### src/rtl/fft_trigger_scanner_pkg.sv
// Shared widths, FSM state codes and the magnitude helper for the trigger FFT scanner.
package fft_trigger_scanner_pkg;

  localparam int unsigned FFT_BINS = 64;
  localparam int unsigned BIN_W    = 6;
  localparam int unsigned DATA_W   = 10;

  localparam logic [2:0] StIdle    = 3'd0;
  localparam logic [2:0] StWaitRdy = 3'd1;
  localparam logic [2:0] StScan    = 3'd2;
  localparam logic [2:0] StDrain   = 3'd3;
  localparam logic [2:0] StDecide  = 3'd4;
  localparam logic [2:0] StHoldoff = 3'd5;

  // |d| of a signed sample; the most negative code saturates to the largest positive one.
  function automatic logic [DATA_W-1:0] abs_sat(input logic [DATA_W-1:0] d);
    if (d == {1'b1, {(DATA_W-1){1'b0}}}) begin
      return {1'b0, {(DATA_W-1){1'b1}}};
    end
    if (d[DATA_W-1]) begin
      return ~d + 1'b1;
    end
    return d;
  endfunction

endpackage

### src/rtl/fft_bin_peak_tracker.sv
// Pairs returning RAM data with its bin tag and keeps the running |real| peak of a scan.
module fft_bin_peak_tracker
  import fft_trigger_scanner_pkg::*;
#(
  parameter int unsigned RD_LAT = 1
) (
  input  logic              clk,
  input  logic              reset,
  input  logic              clear,
  input  logic [BIN_W-1:0]  clear_bin,
  input  logic              issue,
  input  logic [BIN_W-1:0]  issue_bin,
  input  logic [DATA_W-1:0] ram_data,
  output logic [BIN_W-1:0]  run_bin,
  output logic [DATA_W-1:0] run_mag
);

  logic [RD_LAT-1:0] vld_q;
  logic [BIN_W-1:0]  tag_q [RD_LAT];
  logic [DATA_W-1:0] mag;

  assign mag = abs_sat(ram_data);

  // Clearing at scan start also flushes tags left over from an aborted scan.
  always_ff @(posedge clk) begin
    if (reset || clear) begin
      vld_q <= '0;
      for (int i = 0; i < RD_LAT; i++) begin
        tag_q[i] <= '0;
      end
    end else begin
      vld_q[0] <= issue;
      tag_q[0] <= issue_bin;
      for (int i = 1; i < RD_LAT; i++) begin
        vld_q[i] <= vld_q[i-1];
        tag_q[i] <= tag_q[i-1];
      end
    end
  end

  // Strictly-greater update keeps the lowest bin on ties.
  always_ff @(posedge clk) begin
    if (reset) begin
      run_bin <= '0;
      run_mag <= '0;
    end else if (clear) begin
      run_bin <= clear_bin;
      run_mag <= '0;
    end else if (vld_q[RD_LAT-1] && (mag > run_mag)) begin
      run_bin <= tag_q[RD_LAT-1];
      run_mag <= mag;
    end
  end

endmodule

### src/rtl/fft_trigger_scanner.sv
// Scans a bin band of the trigger FFT output RAM per frame, qualifies peaks over
// consecutive frames and emits a trigger followed by a frame holdoff.
module fft_trigger_scanner
  import fft_trigger_scanner_pkg::*;
#(
  parameter int unsigned RD_LAT         = 1,
  parameter int unsigned HIT_COUNT      = 2,
  parameter int unsigned HOLDOFF_FRAMES = 4
) (
  input  logic              clk,
  input  logic              reset,
  input  logic              enable,
  input  logic              frame_done,
  input  logic              ram_ready,
  input  logic [DATA_W-1:0] ram_data,
  output logic [BIN_W-1:0]  ram_addr,
  input  logic [DATA_W-1:0] threshold,
  input  logic [BIN_W-1:0]  bin_lo,
  input  logic [BIN_W-1:0]  bin_hi,
  output logic              trigger,
  output logic [BIN_W-1:0]  peak_bin,
  output logic [DATA_W-1:0] peak_mag,
  output logic              peak_valid,
  output logic              busy,
  output logic              overrun,
  output logic              scan_abort
);

  logic [2:0]        state_q, state_d;
  logic [BIN_W-1:0]  lo_q, hi_q, addr_q, peak_bin_q, run_bin, start_lo;
  logic [DATA_W-1:0] thr_q, peak_mag_q, run_mag;
  logic [3:0]        hit_cnt_q;
  logic [7:0]        holdoff_q;
  logic [1:0]        drain_q;
  logic              overrun_q, abort_q;
  logic              start, empty, hit, fire, abort, issue, accept;

  assign accept = (state_q == StIdle) && frame_done && enable;
  assign empty  = lo_q > hi_q;
  assign hit    = run_mag >= thr_q;
  assign fire   = (state_q == StDecide) && hit && ((hit_cnt_q + 4'd1) == 4'(HIT_COUNT));
  assign issue  = (state_q == StScan) && !empty && ram_ready;
  assign abort  = (((state_q == StScan) && !empty) || (state_q == StDrain)) && !ram_ready;

  always_comb begin
    state_d  = state_q;
    start    = 1'b0;
    start_lo = lo_q;
    unique case (state_q)
      StIdle: begin
        if (accept) begin
          start_lo = bin_lo;
          if (ram_ready) begin
            state_d = StScan;
            start   = 1'b1;
          end else begin
            state_d = StWaitRdy;
          end
        end
      end
      StWaitRdy: begin
        if (ram_ready) begin
          state_d = StScan;
          start   = 1'b1;
        end
      end
      StScan: begin
        // An empty band spends a single cycle here without issuing an address.
        if (empty) begin
          state_d = StDecide;
        end else if (!ram_ready) begin
          state_d = StIdle;
        end else if (addr_q == hi_q) begin
          state_d = StDrain;
        end
      end
      StDrain: begin
        if (!ram_ready) begin
          state_d = StIdle;
        end else if (drain_q == 2'(RD_LAT - 1)) begin
          state_d = StDecide;
        end
      end
      StDecide: begin
        state_d = (fire && (HOLDOFF_FRAMES > 0)) ? StHoldoff : StIdle;
      end
      StHoldoff: begin
        if (frame_done && (holdoff_q <= 8'd1)) begin
          state_d = StIdle;
        end
      end
      default: state_d = StIdle;
    endcase
  end

  always_ff @(posedge clk) begin
    if (reset) begin
      state_q    <= StIdle;
      lo_q       <= '0;
      hi_q       <= '0;
      thr_q      <= '0;
      addr_q     <= '0;
      drain_q    <= '0;
      hit_cnt_q  <= '0;
      holdoff_q  <= '0;
      peak_bin_q <= '0;
      peak_mag_q <= '0;
      overrun_q  <= 1'b0;
      abort_q    <= 1'b0;
    end else begin
      state_q   <= state_d;
      overrun_q <= frame_done && (state_q inside {StWaitRdy, StScan, StDrain, StDecide});
      abort_q   <= abort;
      if (accept) begin
        lo_q  <= bin_lo;
        hi_q  <= bin_hi;
        thr_q <= threshold;
      end
      if (start) begin
        addr_q <= start_lo;
      end else if ((state_q == StScan) && (state_d == StScan)) begin
        addr_q <= addr_q + 1'b1;
      end
      if (state_q == StScan) begin
        drain_q <= '0;
      end else if (state_q == StDrain) begin
        drain_q <= drain_q + 1'b1;
      end
      if (state_q == StDecide) begin
        peak_bin_q <= run_bin;
        peak_mag_q <= run_mag;
        hit_cnt_q  <= (!hit || fire) ? 4'd0 : hit_cnt_q + 4'd1;
        if (fire) begin
          holdoff_q <= 8'(HOLDOFF_FRAMES);
        end
      end else if ((state_q == StHoldoff) && frame_done && (holdoff_q != 8'd0)) begin
        holdoff_q <= holdoff_q - 8'd1;
      end
      // Disabling the scanner breaks any run of consecutive hits.
      if ((state_d == StIdle) && (state_q != StIdle) && !enable) begin
        hit_cnt_q <= '0;
      end
    end
  end

  fft_bin_peak_tracker #(
    .RD_LAT(RD_LAT)
  ) u_tracker (
    .clk      (clk),
    .reset    (reset),
    .clear    (start),
    .clear_bin(start_lo),
    .issue    (issue),
    .issue_bin(addr_q),
    .ram_data (ram_data),
    .run_bin  (run_bin),
    .run_mag  (run_mag)
  );

  // The decision cycle already presents the fresh peak alongside peak_valid.
  assign peak_valid = state_q == StDecide;
  assign trigger    = fire;
  assign busy       = state_q != StIdle;
  assign peak_bin   = peak_valid ? run_bin : peak_bin_q;
  assign peak_mag   = peak_valid ? run_mag : peak_mag_q;
  assign ram_addr   = addr_q;
  assign overrun    = overrun_q;
  assign scan_abort = abort_q;

endmodule

### config.mk
export PLATFORM = asap7
export DESIGN_NAME = fft_trigger_scanner
export DESIGN_NICKNAME = d
export VERILOG_FILES = /design/src/rtl/fft_trigger_scanner_pkg.sv /design/src/rtl/fft_bin_peak_tracker.sv /design/src/rtl/fft_trigger_scanner.sv
export SDC_FILE = /design/constraint.sdc
export NUM_CORES = 1
export LEC_CHECK = 0
export ABC_AREA = 1
export BUFFER_PORTS_ARGS = -buffer_cell BUFx3_ASAP7_75t_R
export CORE_UTILIZATION = 54
export CORNER = TC
export DETAILED_ROUTE_END_ITERATION = 16
export GPL_TIMING_DRIVEN = 0
export HOLD_SLACK_MARGIN = 15.0
export PLACE_DENSITY = 0.88
export SLEW_MARGIN = 20
export SYNTH_ARGS = -nofsm -noshare
export SYNTH_HDL_FRONTEND = slang
export SYNTH_HIERARCHICAL = 1
export SYNTH_MINIMUM_KEEP_SIZE = 0
export SYNTH_SLANG_ARGS = --single-unit
export TNS_END_PERCENT = 10
### constraint.sdc
# times in ps, capacitances in fF
create_clock -name clk -period 370 [get_ports clk]
set_input_delay 55.5 -clock clk [delete_from_list [all_inputs] [get_ports clk]]
set_output_delay 55.5 -clock clk [all_outputs]
set_load 1 [all_outputs]
==> impl_metrics.toml, run 1 <==
[status]
status = "complete, no violations"

[grt]
grt_pass1_vias = 5523
grt_start_max_net_pins = 14
grt_usage_pct = 9.23
grt_pass1_wl_um = 2530
grt_overflow = 0

[sta]
finalMaxSlewViolations = 0
tightest_slew_ps = 81.5
fin_skew_ps = 4.68
max_slew_margin_pct = 74.5
hold_violations = 0
whs_ps = 22.8
setup_viol = 0
post-route-period-util_pct = 97.6
rsz0062_at_grt = "true"
layout_setup_ws_ps = 8.92
min_period_ps = 361
fmax_mhz = 2770

[critical_path]
worstPathArrival_ps = 306
path_cells = "INVx3 > XOR2x2 > NAND2x2 > OAI21x1 > AOI21x1 > OAI21x1 > NAND2x2 > INVx2 > BUFx3"
crit_buf_inv = 3
cp_slowest_stage_delay_ps = 70
critical-path-top-delay-family = "flip-flops"
cp.required_ps = 315
cp_slowest_cell = "DFFHQNx1"
crit_path_end_kind = "output port"
startpoint_type = "flop"
cp_max_fo = 7
criticalPathCategory = "reg2out"

[power_and_ir_drop]
seqPwrFrac_pct = 48.3
p_leak_uw = 0.0949
combPwrFrac_pct = 24.0
swShare_pct = 31.2
clkPwrFrac_pct = 27.7
power_switching_uw = 185
peakVddDrop_mv = 2.08
powerDensity_nw_per_um2 = 6180
p_int_uw = 408

[place]
hpwl_um = 1240
dpl_cell_area_um2 = 92.6
place_ws_ps = -63.7
place_congestion = 0.562
io_buffers = 62

[route]
m4_length_um = 128
m2_length_um = 582
routed_wl_um = 1550
vias = 5881
viasPerCell = 6.53
drt_first_iter_violations = 122
ant_nets = 0
m3_length_um = 791
routedWlPerCell_um = 1.72
drc = 0
drt_first_pass_iters = 3

[cts]
insertion_delay_ps = 65
cts-htree-levels = 3
cts_hold_buffers = 0
clockBufferDepth = 2
cts_root_buf = "BUFx4"
cts_buffers = 9
cts_tree = "built"
cts_sinks = 85
clk_pin_slew_ps = 27

[logic_synthesis]
ys_seq_area_share_pct = 29.4
synth.distinct_cells = 34
synth_nets = 757
synth_area_um2 = 84.3
ys_ff_latch = 85
synth.avg_cell_area_um2 = 0.117
synthArstFlopShare_pct = 0
yosysWarningCount = 33
synthFlopType = "DFFHQNx1"
syn_inst = 720

[floorplan]
start_util_pct = 55.9
core-area_um2 = 151
io-pin-count = 64
placementRows = 45
dieWidth_um = 14.5
die_height_um = 14.5
die_area_um2 = 210

[cells_and_area]
synthToLayoutAreaGrowth_pct = 13.9
final_cell_area_um2 = 96.0
layout-drive-gt1-share_pct = 31.9
final_cell_mix = "NOR2x1, INVx1, DFFHQNx1"
layout_commonest_cell = "NOR2x1"
n_antenna_cell = 0
nets = 843

[run]
maxCapViolCount = 0

[worst_hold_path]
hold_class = "in2reg"
## area by class of cell
| class | count | area (um^2) |
|---|---|---|
| fill | 788 | 54.9 |
| clock inverter | 3 | 0.219 |
| inverter | 105 | 5.10 |
| sequential | 85 | 24.8 |
| tap | 90 | 2.62 |
| clock buffer | 12 | 1.40 |
| multi-input combinational | 504 | 52.8 |
| tie | 1 | 0.0437 |
| timing repair buffer | 75 | 6.56 |
| buffer | 25 | 2.42 |
## power by group through the flow
stage / clock (uW) / sequential [uW] / combinational, uW
final: 164 / 287 / 142
after CTS: 164 / 287 / 140
after global placement: 0 / 298 / 138
after global routing: 171 / 287 / 149
after detailed placement: 0 / 299 / 139
after floorplan: 0 / 298 / 114
## worst register-to-register path, stage delays in order, from the launching register on
cell,delay (ps)
DFFHQNx1,76
INVx2,21
OA211x2,42
NAND2x2,27
INVx6,18
BUFx2,33
INVx1,44
OAI21x1,49
NAND2x1,26
AOI21x1,12
## registers in the layout, indices dropped and copies added, names as in the netlist
name	flops
peak_mag_q	10
scan_abort	1
drain_q	2
u_tracker/vld_q	1
state_q	3
thr_q	10
overrun	1
hi_q	6
hit_cnt_q	4
u_tracker/run_bin	6
peak_bin_q	6
u_tracker/run_mag	9
ram_addr	6
lo_q	6
holdoff_q	8
u_tracker/tag_q	6
## repair_timing
action,4_1_cts,5_1_grt
gates resized for setup,13,10
pin swaps,1,5
setup buffers,3,10
endpoints found under the setup margin,19,7
## stage by stage
step / setup TNS (ps) / instances / power, uW / utilization [%]
finish: 0 / 900 / 593 / 63.6
global route: -2.91 / 900 / 607 / 63.6
CTS: 0 / 890 / 591 / 62.8
detailed placement: -790 / 872 / 438 / 61.4
global placement: -756 / 872 / 436 / 61.4
floorplan: -36.5 / 720 / 412 / -
## metal layers
layer / global-route usage [%] / share of wire (%) / vias to the layer above
M1: - / - / 2452
M2: 20.6 / 38 / 3107
M3: 19.3 / 51 / 280
M4: 1.90 / 8.3 / 42
M5: 2.77 / 2.9 / 0
M6: 0 / 0 / 0
M7: 0 / 0 / -
## kinds of logic (layout without fill, tap and decap cells)
family / Yosys count / in the layout / share of synthesized area [%]
simple gates: 302 / 302 / 34.8
compound gates: 178 / 178 / 22.9
buf+inv: 130 / 220 / 8.37
flops: 85 / 85 / 29.4
xor+xnor: 22 / 22 / 4.18
fa+ha+maj: 2 / 2 / 0.311
other cells: 1 / 1 / 0.0519
## cell usage after synthesis, drive strengths merged, types with 13 or more instances
cell type / instances / area share (%)
NAND2: 92 / 10
NOR2: 108 / 12
NAND3: 15 / 2.9
INV: 105 / 5.8
AO21: 60 / 6.2
BUF: 25 / 2.6
AOI21: 45 / 6.2
AND3: 19 / 2.0
XOR2: 13 / 2.5
AND2: 52 / 5.5
OAI21: 46 / 6.4
DFFHQN: 85 / 29
## final timing paths
| check | from | to | slack (ps) | cells past startpoint |
|---|---|---|---|---|
| worst max-delay path | u_tracker/run_mag[4] | trigger | 9 | 9 |
| worst min-delay path | threshold[5] | thr_q[5] | 23 | 3 |
| worst max register to register | state_q[0] | u_tracker/run_bin[3] | 17 | 9 |
| worst min register to register | drain_q[0] | drain_q[0] | 66 | 2 |
No activity file was read; power rests on OpenSTA's default activity.
==> run 2: changes to the inputs <==
Settings changed: CAP_MARGIN from default to 5, CORE_MARGIN from default to 0.75.
==> run 2 against run 1 <==
- critical endpoint is now u_tracker/run_mag[6]
- power is 1.6% higher
- clock power is 5% higher
- via count is 0.80% higher
- routed wire length is 1.2% higher
- first-iteration DRC count is 12% higher
- maximum frequency is 1.1% lower
- utilization is 1.3 points lower
- final cell count is 1.0% higher
- worst setup slack worse by 3.9 ps
- clock skew is 0.62 ps higher
- die area is 6.8% lower
- hold slack worse by 2.0 ps
==> impl_metrics.toml, run 2 (synthesis gave the netlist of run 1 again) <==
[critical_path]
cp_slowest_cell = "OAI21x1"
cp.required_ps = 424
path_cells = "BUFx3 > NOR2x2 > NAND2x2 > NOR2x2 > NAND2x2 > OAI21x1 > OAI21x1 > NOR2x2 > NAND2x2 > NOR2x1 > AOI21x1 > NAND2x2 > BUFx12f > AO21x1 > NOR2x1"
crit_path_end_kind = "flop"
ff2ff_path_depth = 9
crit_top_cell = "NAND2x2"
cp_max_fo = 10
criticalPathCategory = "in2reg"
cp_slowest_stage_delay_ps = 40
worstPathArrival_ps = 419
startpoint_type = "input port"

[cells_and_area]
final_cell_area_um2 = 96.5
final_cell_mix = "NOR2x1, INVx1, DFFHQNx1"
reg_top3 = "peak_mag_q (10), thr_q (10), u_tracker/run_mag (9)"
final_cells = 909
layout-drive-gt1-share_pct = 31.7
synthToLayoutAreaGrowth_pct = 14.5
fillers = 811
n_antenna_cell = 0
nets = 849
layout_commonest_cell = "NOR2x1"

[grt]
grt_util_m4_pct = 2.25
grt_busiest_layer = "M2"
grt_pass1_wl_um = 2530
grt_pass1_vias = 5503
grt_start_max_net_pins = 15
grt_overflow = 0
use_m3_pct = 21.2
m2_usage_pct = 22.9
grt_usage_pct = 10.1

[cts]
cts_buffers = 9
cts-htree-levels = 3
clockBufferDepth = 2
cts_sinks = 85
cts_hold_buffers = 0
insertion_delay_ps = 67
cts_root_buf = "BUFx4"
cts_tree = "built"
clk_pin_slew_ps = 25

[power_and_ir_drop]
peakVddDrop_mv = 2.07
p_leak_uw = 0.0959
clkPwrFrac_pct = 28.7
swShare_pct = 31.7
power_switching_uw = 191
powerDensity_nw_per_um2 = 6240
seqPwrFrac_pct = 47.6
p_total_uw = 603
combPwrFrac_pct = 23.7
p_int_uw = 411

[place]
dpl_cell_area_um2 = 92.7
hpwl_um = 1240
place_ws_ps = -63.6
dp.cells = 874
place_congestion = 0.563
io_buffers = 62

[floorplan]
dieWidth_um = 14.0
io-pin-count = 64
die_area_um2 = 196
die_height_um = 14.0
placementRows = 46
core-area_um2 = 155
start_util_pct = 54.4

[status]
status = "complete, no violations"

[worst_hold_path]
hold_class = "in2reg"
min_path_cells = 3

[sta]
finalMaxSlewViolations = 0
fmax_mhz = 2740
tightest_slew_ps = 79.7
layout_setup_ws_ps = 5.00
setup_viol = 0
hold_violations = 0
min_period_ps = 365
setup_tns_ps = 0
post-route-period-util_pct = 98.6
fin_skew_ps = 5.30
rsz0062_at_grt = "true"
max_slew_margin_pct = 75.1

[route]
ant_nets = 0
drt_first_iter_violations = 137
vias = 5928
drc = 0
routed_wl_um = 1570
viasPerCell = 6.52
drt_first_pass_iters = 4
routedWlPerCell_um = 1.72

[run]
maxCapViolCount = 0
[run 2: changes by cell type in the layout (fill, tap and decap cells not counted), moves of 2 or more]
| cell | delta |
|---|---|
| NAND2x2 | -3 |
| INVx2 | -2 |
| INVx1 | +2 |
| BUFx3 | +4 |
| INVx5 | +2 |
| BUFx4f | +2 |
| NAND2x1 | +3 |
[run 2: through the flow]
| stage | utilization (%) | hold slack (ps) |
|---|---|---|
| 6_report | 62.3 | 20.8 |
| 5_1_grt | 62.3 | 16.7 |
| 4_1_cts | 61.3 | 19.7 |
| 3_5_place_dp | 59.8 | 66.1 |
| 3_3_place_gp | 59.8 | 66.0 |
| 2_1_floorplan | - | 64.3 |
[run 2: worst paths after layout]
| check | from | endpoint | slack, ps |
|---|---|---|---|
| setup / recovery | ram_data[0] | u_tracker/run_mag[6] | 5 |
| hold / removal | reset | drain_q[0] | 21 |
| setup reg to reg | state_q[2] | u_tracker/run_mag[0] | 20 |
| hold reg to reg | drain_q[0] | drain_q[0] | 66 |
[run 2: timing repair]
item | CTS | global route
endpoints found under the setup margin | 20 | 25
setup buffers | 3 | 16
pin swaps | 1 | 2
gates resized for setup | 13 | 6
[run 2: final cells by class]
class                   count  area, um^2  share of cell area, %
plain buffers              25        2.48                   2.57
tie cells                   1      0.0437                 0.0453
well taps                  92        2.68                   2.78
clock inverters             4       0.350                  0.363
clock buffers              12        1.40                   1.45
repair buffers             81        7.09                   7.34
flip-flops and latches     85        24.8                   25.7
multi-input cells         504        52.6                   54.5
inverters                 105        5.07                   5.26
[run 2: power groups by stage]
stage / registers, uW / logic [uW] / clock network (uW)
detailed placement: 299 / 139 / 0
CTS: 287 / 140 / 173
global placement: 298 / 138 / 0
finish: 287 / 143 / 173
floorplan: 298 / 114 / 0
global route: 287 / 150 / 182
[run 2: worst max-delay path, delay by kind of cell]
family	cells	cell delay (ps)
buffers and inverters	2	47
AO/OA/AOI/OAI	4	127
AND/OR/NAND/NOR	9	183
[run 2: routing by layer]
metal / wire length, um / up-vias
M1: - / 2465
M2: 612 / 3172
M3: 804 / 244
M4: 107 / 47
M5: 41 / 0
M6: 0 / 0
M7: 0 / -
==> run 3: changes to the inputs <==
Settings changed: CORE_UTILIZATION 54 to 40, PLACE_DENSITY 0.88 to 0.72.
==> run 3 against run 2 <==
- sequential share of layout area decreased by 0.23 points
- flip-flop and latch count unchanged
- global-route usage decreased by 2.3 points
- hold slack got worse by 0.96 ps
- routed wire length increased by 2.5%
- sequential power about the same
- die area increased by 31%
==> impl_metrics.toml, run 3 (synthesis gave the netlist of run 1 again) <==
[place]
io_buffers = 62
dp.cells = 888
hpwl_um = 1260
place_ws_ps = -66.4
place_congestion = 0.552

[critical_path]
cp_slowest_cell = "NAND2x1"
startpoint_type = "input port"
crit_buf_inv = 2
criticalPathCategory = "in2reg"
critical-path-top-delay-family = "simple AND/OR/NAND/NOR gates"
cp.depth = 15
cp.required_ps = 424
worstPathArrival_ps = 417
crit_path_end_kind = "flop"
cp_max_fo = 10
path_cells = "BUFx3 > NOR2x2 > NAND2x2 > NOR2x2 > NAND2x2 > NAND2x1 > OAI22x1 > NOR2x1 > NAND2x1 > NOR2x1 > AOI21x1 > NAND2x2 > BUFx12f > AO21x1 > NOR2x1"
cp_slowest_stage_delay_ps = 40
ff2ff_path_depth = 9

[route]
ant_nets = 0
routedWlPerCell_um = 1.74
vias = 5865
drt_first_pass_iters = 3
drt_first_iter_violations = 103
viasPerCell = 6.35
drc = 0
routed_wl_um = 1610

[floorplan]
die_area_um2 = 257
placementRows = 53
io-pin-count = 64
dieWidth_um = 16.0
die_height_um = 16.0
start_util_pct = 40.7
core-area_um2 = 207

[sta]
fin_skew_ps = 5.02
fmax_mhz = 2760
setup_viol = 0
tightest_slew_ps = 87.8
min_period_ps = 363
post-route-period-util_pct = 98.1
layout_setup_ws_ps = 7.19
finalMaxSlewViolations = 0
hold_violations = 0
setup_tns_ps = 0
max_slew_margin_pct = 72.6
rsz0062_at_grt = "true"

[power_and_ir_drop]
powerDensity_nw_per_um2 = 6360
combPwrFrac_pct = 22.9
p_total_uw = 620
power_switching_uw = 193
swShare_pct = 31.2
clkPwrFrac_pct = 30.8
p_leak_uw = 0.0971
seqPwrFrac_pct = 46.3
p_int_uw = 427
peakVddDrop_mv = 2.01

[cells_and_area]
final_cells = 924
final_cell_mix = "NOR2x1, INVx1, BUFx3"
synthToLayoutAreaGrowth_pct = 15.6
fin_util_pct = 47.1
layout_commonest_cell = "NOR2x1"
reg_top3 = "peak_mag_q (10), thr_q (10), u_tracker/run_mag (9)"
n_antenna_cell = 0
layout-drive-gt1-share_pct = 32.3
nets = 850

[cts]
clockBufferDepth = 2
insertion_delay_ps = 67
cts_buffers = 9
cts_tree = "built"
cts-htree-levels = 3
clk_pin_slew_ps = 29
cts_sinks = 85
cts_root_buf = "BUFx4"

[grt]
grt_overflow = 0
grt_start_max_net_pins = 15
grt_usage_pct = 7.83
grt_pass1_vias = 5379
grt_pass1_wl_um = 2580

[worst_hold_path]
hold_class = "in2reg"
min_path_cells = 3

[run]
maxCapViolCount = 0

[status]
status = "complete, no violations"
## run 3: cell count changes in the layout (fill, tap and decap cells not counted), moves of 2 or more
cell,previous run,this run
BUFx10,2,0
INVx3,4,2
INVx2,12,14
BUFx3,84,86
## run 3: layout make-up
cell class / instances / area (um^2)
Fill cell: 1079 / 110
Multi-Input combinational cell: 504 / 52.8
Sequential cell: 85 / 24.8
Timing Repair Buffer: 82 / 7.17
Inverter: 105 / 5.09
Tap cell: 106 / 3.09
Buffer: 25 / 2.48
Clock buffer: 13 / 1.71
Clock inverter: 3 / 0.277
Tie cell: 1 / 0.0437
## run 3: worst register-to-register path: stages, from the launching register on
cell	delay (ps)
DFFHQNx1	60
BUFx3	29
OA211x2	45
NAND2x2	26
INVx6	19
BUFx2	33
INVx1	41
NAND2x1	44
AO21x1	36
NOR2x1	11
## run 3: final timing paths
path | startpoint | to | slack [ps]
hold reg to reg | u_tracker/run_mag[0] | u_tracker/run_mag[0] | 66
setup / recovery | ram_data[0] | u_tracker/run_mag[6] | 7
setup reg to reg | state_q[2] | u_tracker/run_mag[1] | 12
hold / removal | threshold[5] | thr_q[5] | 20
## run 3: routing by layer
layer	wire length [um]	global-route usage (%)	vias to the layer above
M1	-	-	2467
M2	687	18.9	3118
M3	770	15.3	231
M4	106	1.93	49
M5	40	1.97	0
M6	0	0	0
M7	0	0	-
## run 3: power groups by stage
stage | Sequential (uW) | Clock (uW) | Combinational, uW
floorplan | 298 | 0 | 114
global placement | 299 | 0 | 139
detailed placement | 299 | 0 | 139
CTS | 287 | 192 | 140
global route | 287 | 201 | 150
finish | 287 | 191 | 142
## run 3: per-stage QoR
| stage | instance area, um^2 | hold WS, ps |
|---|---|---|
| 2_1_floorplan | 84.5 | 64.3 |
| 3_3_place_gp | 93.1 | 66.0 |
| 3_5_place_dp | 93.1 | 66.2 |
| 4_1_cts | 95.5 | 19.1 |
| 5_1_grt | 97.4 | 15.6 |
| 6_report | 97.4 | 19.9 |
## run 3: what timing repair did
| item | in CTS | in global routing |
|---|---|---|
| setup buffers | 3 | 17 |
| setup endpoints to repair | 19 | 25 |
| resized for setup | 12 | 11 |
| gates cloned | 0 | 0 |
| pin swaps | 1 | 4 |
| hold buffers | 0 | 0 |
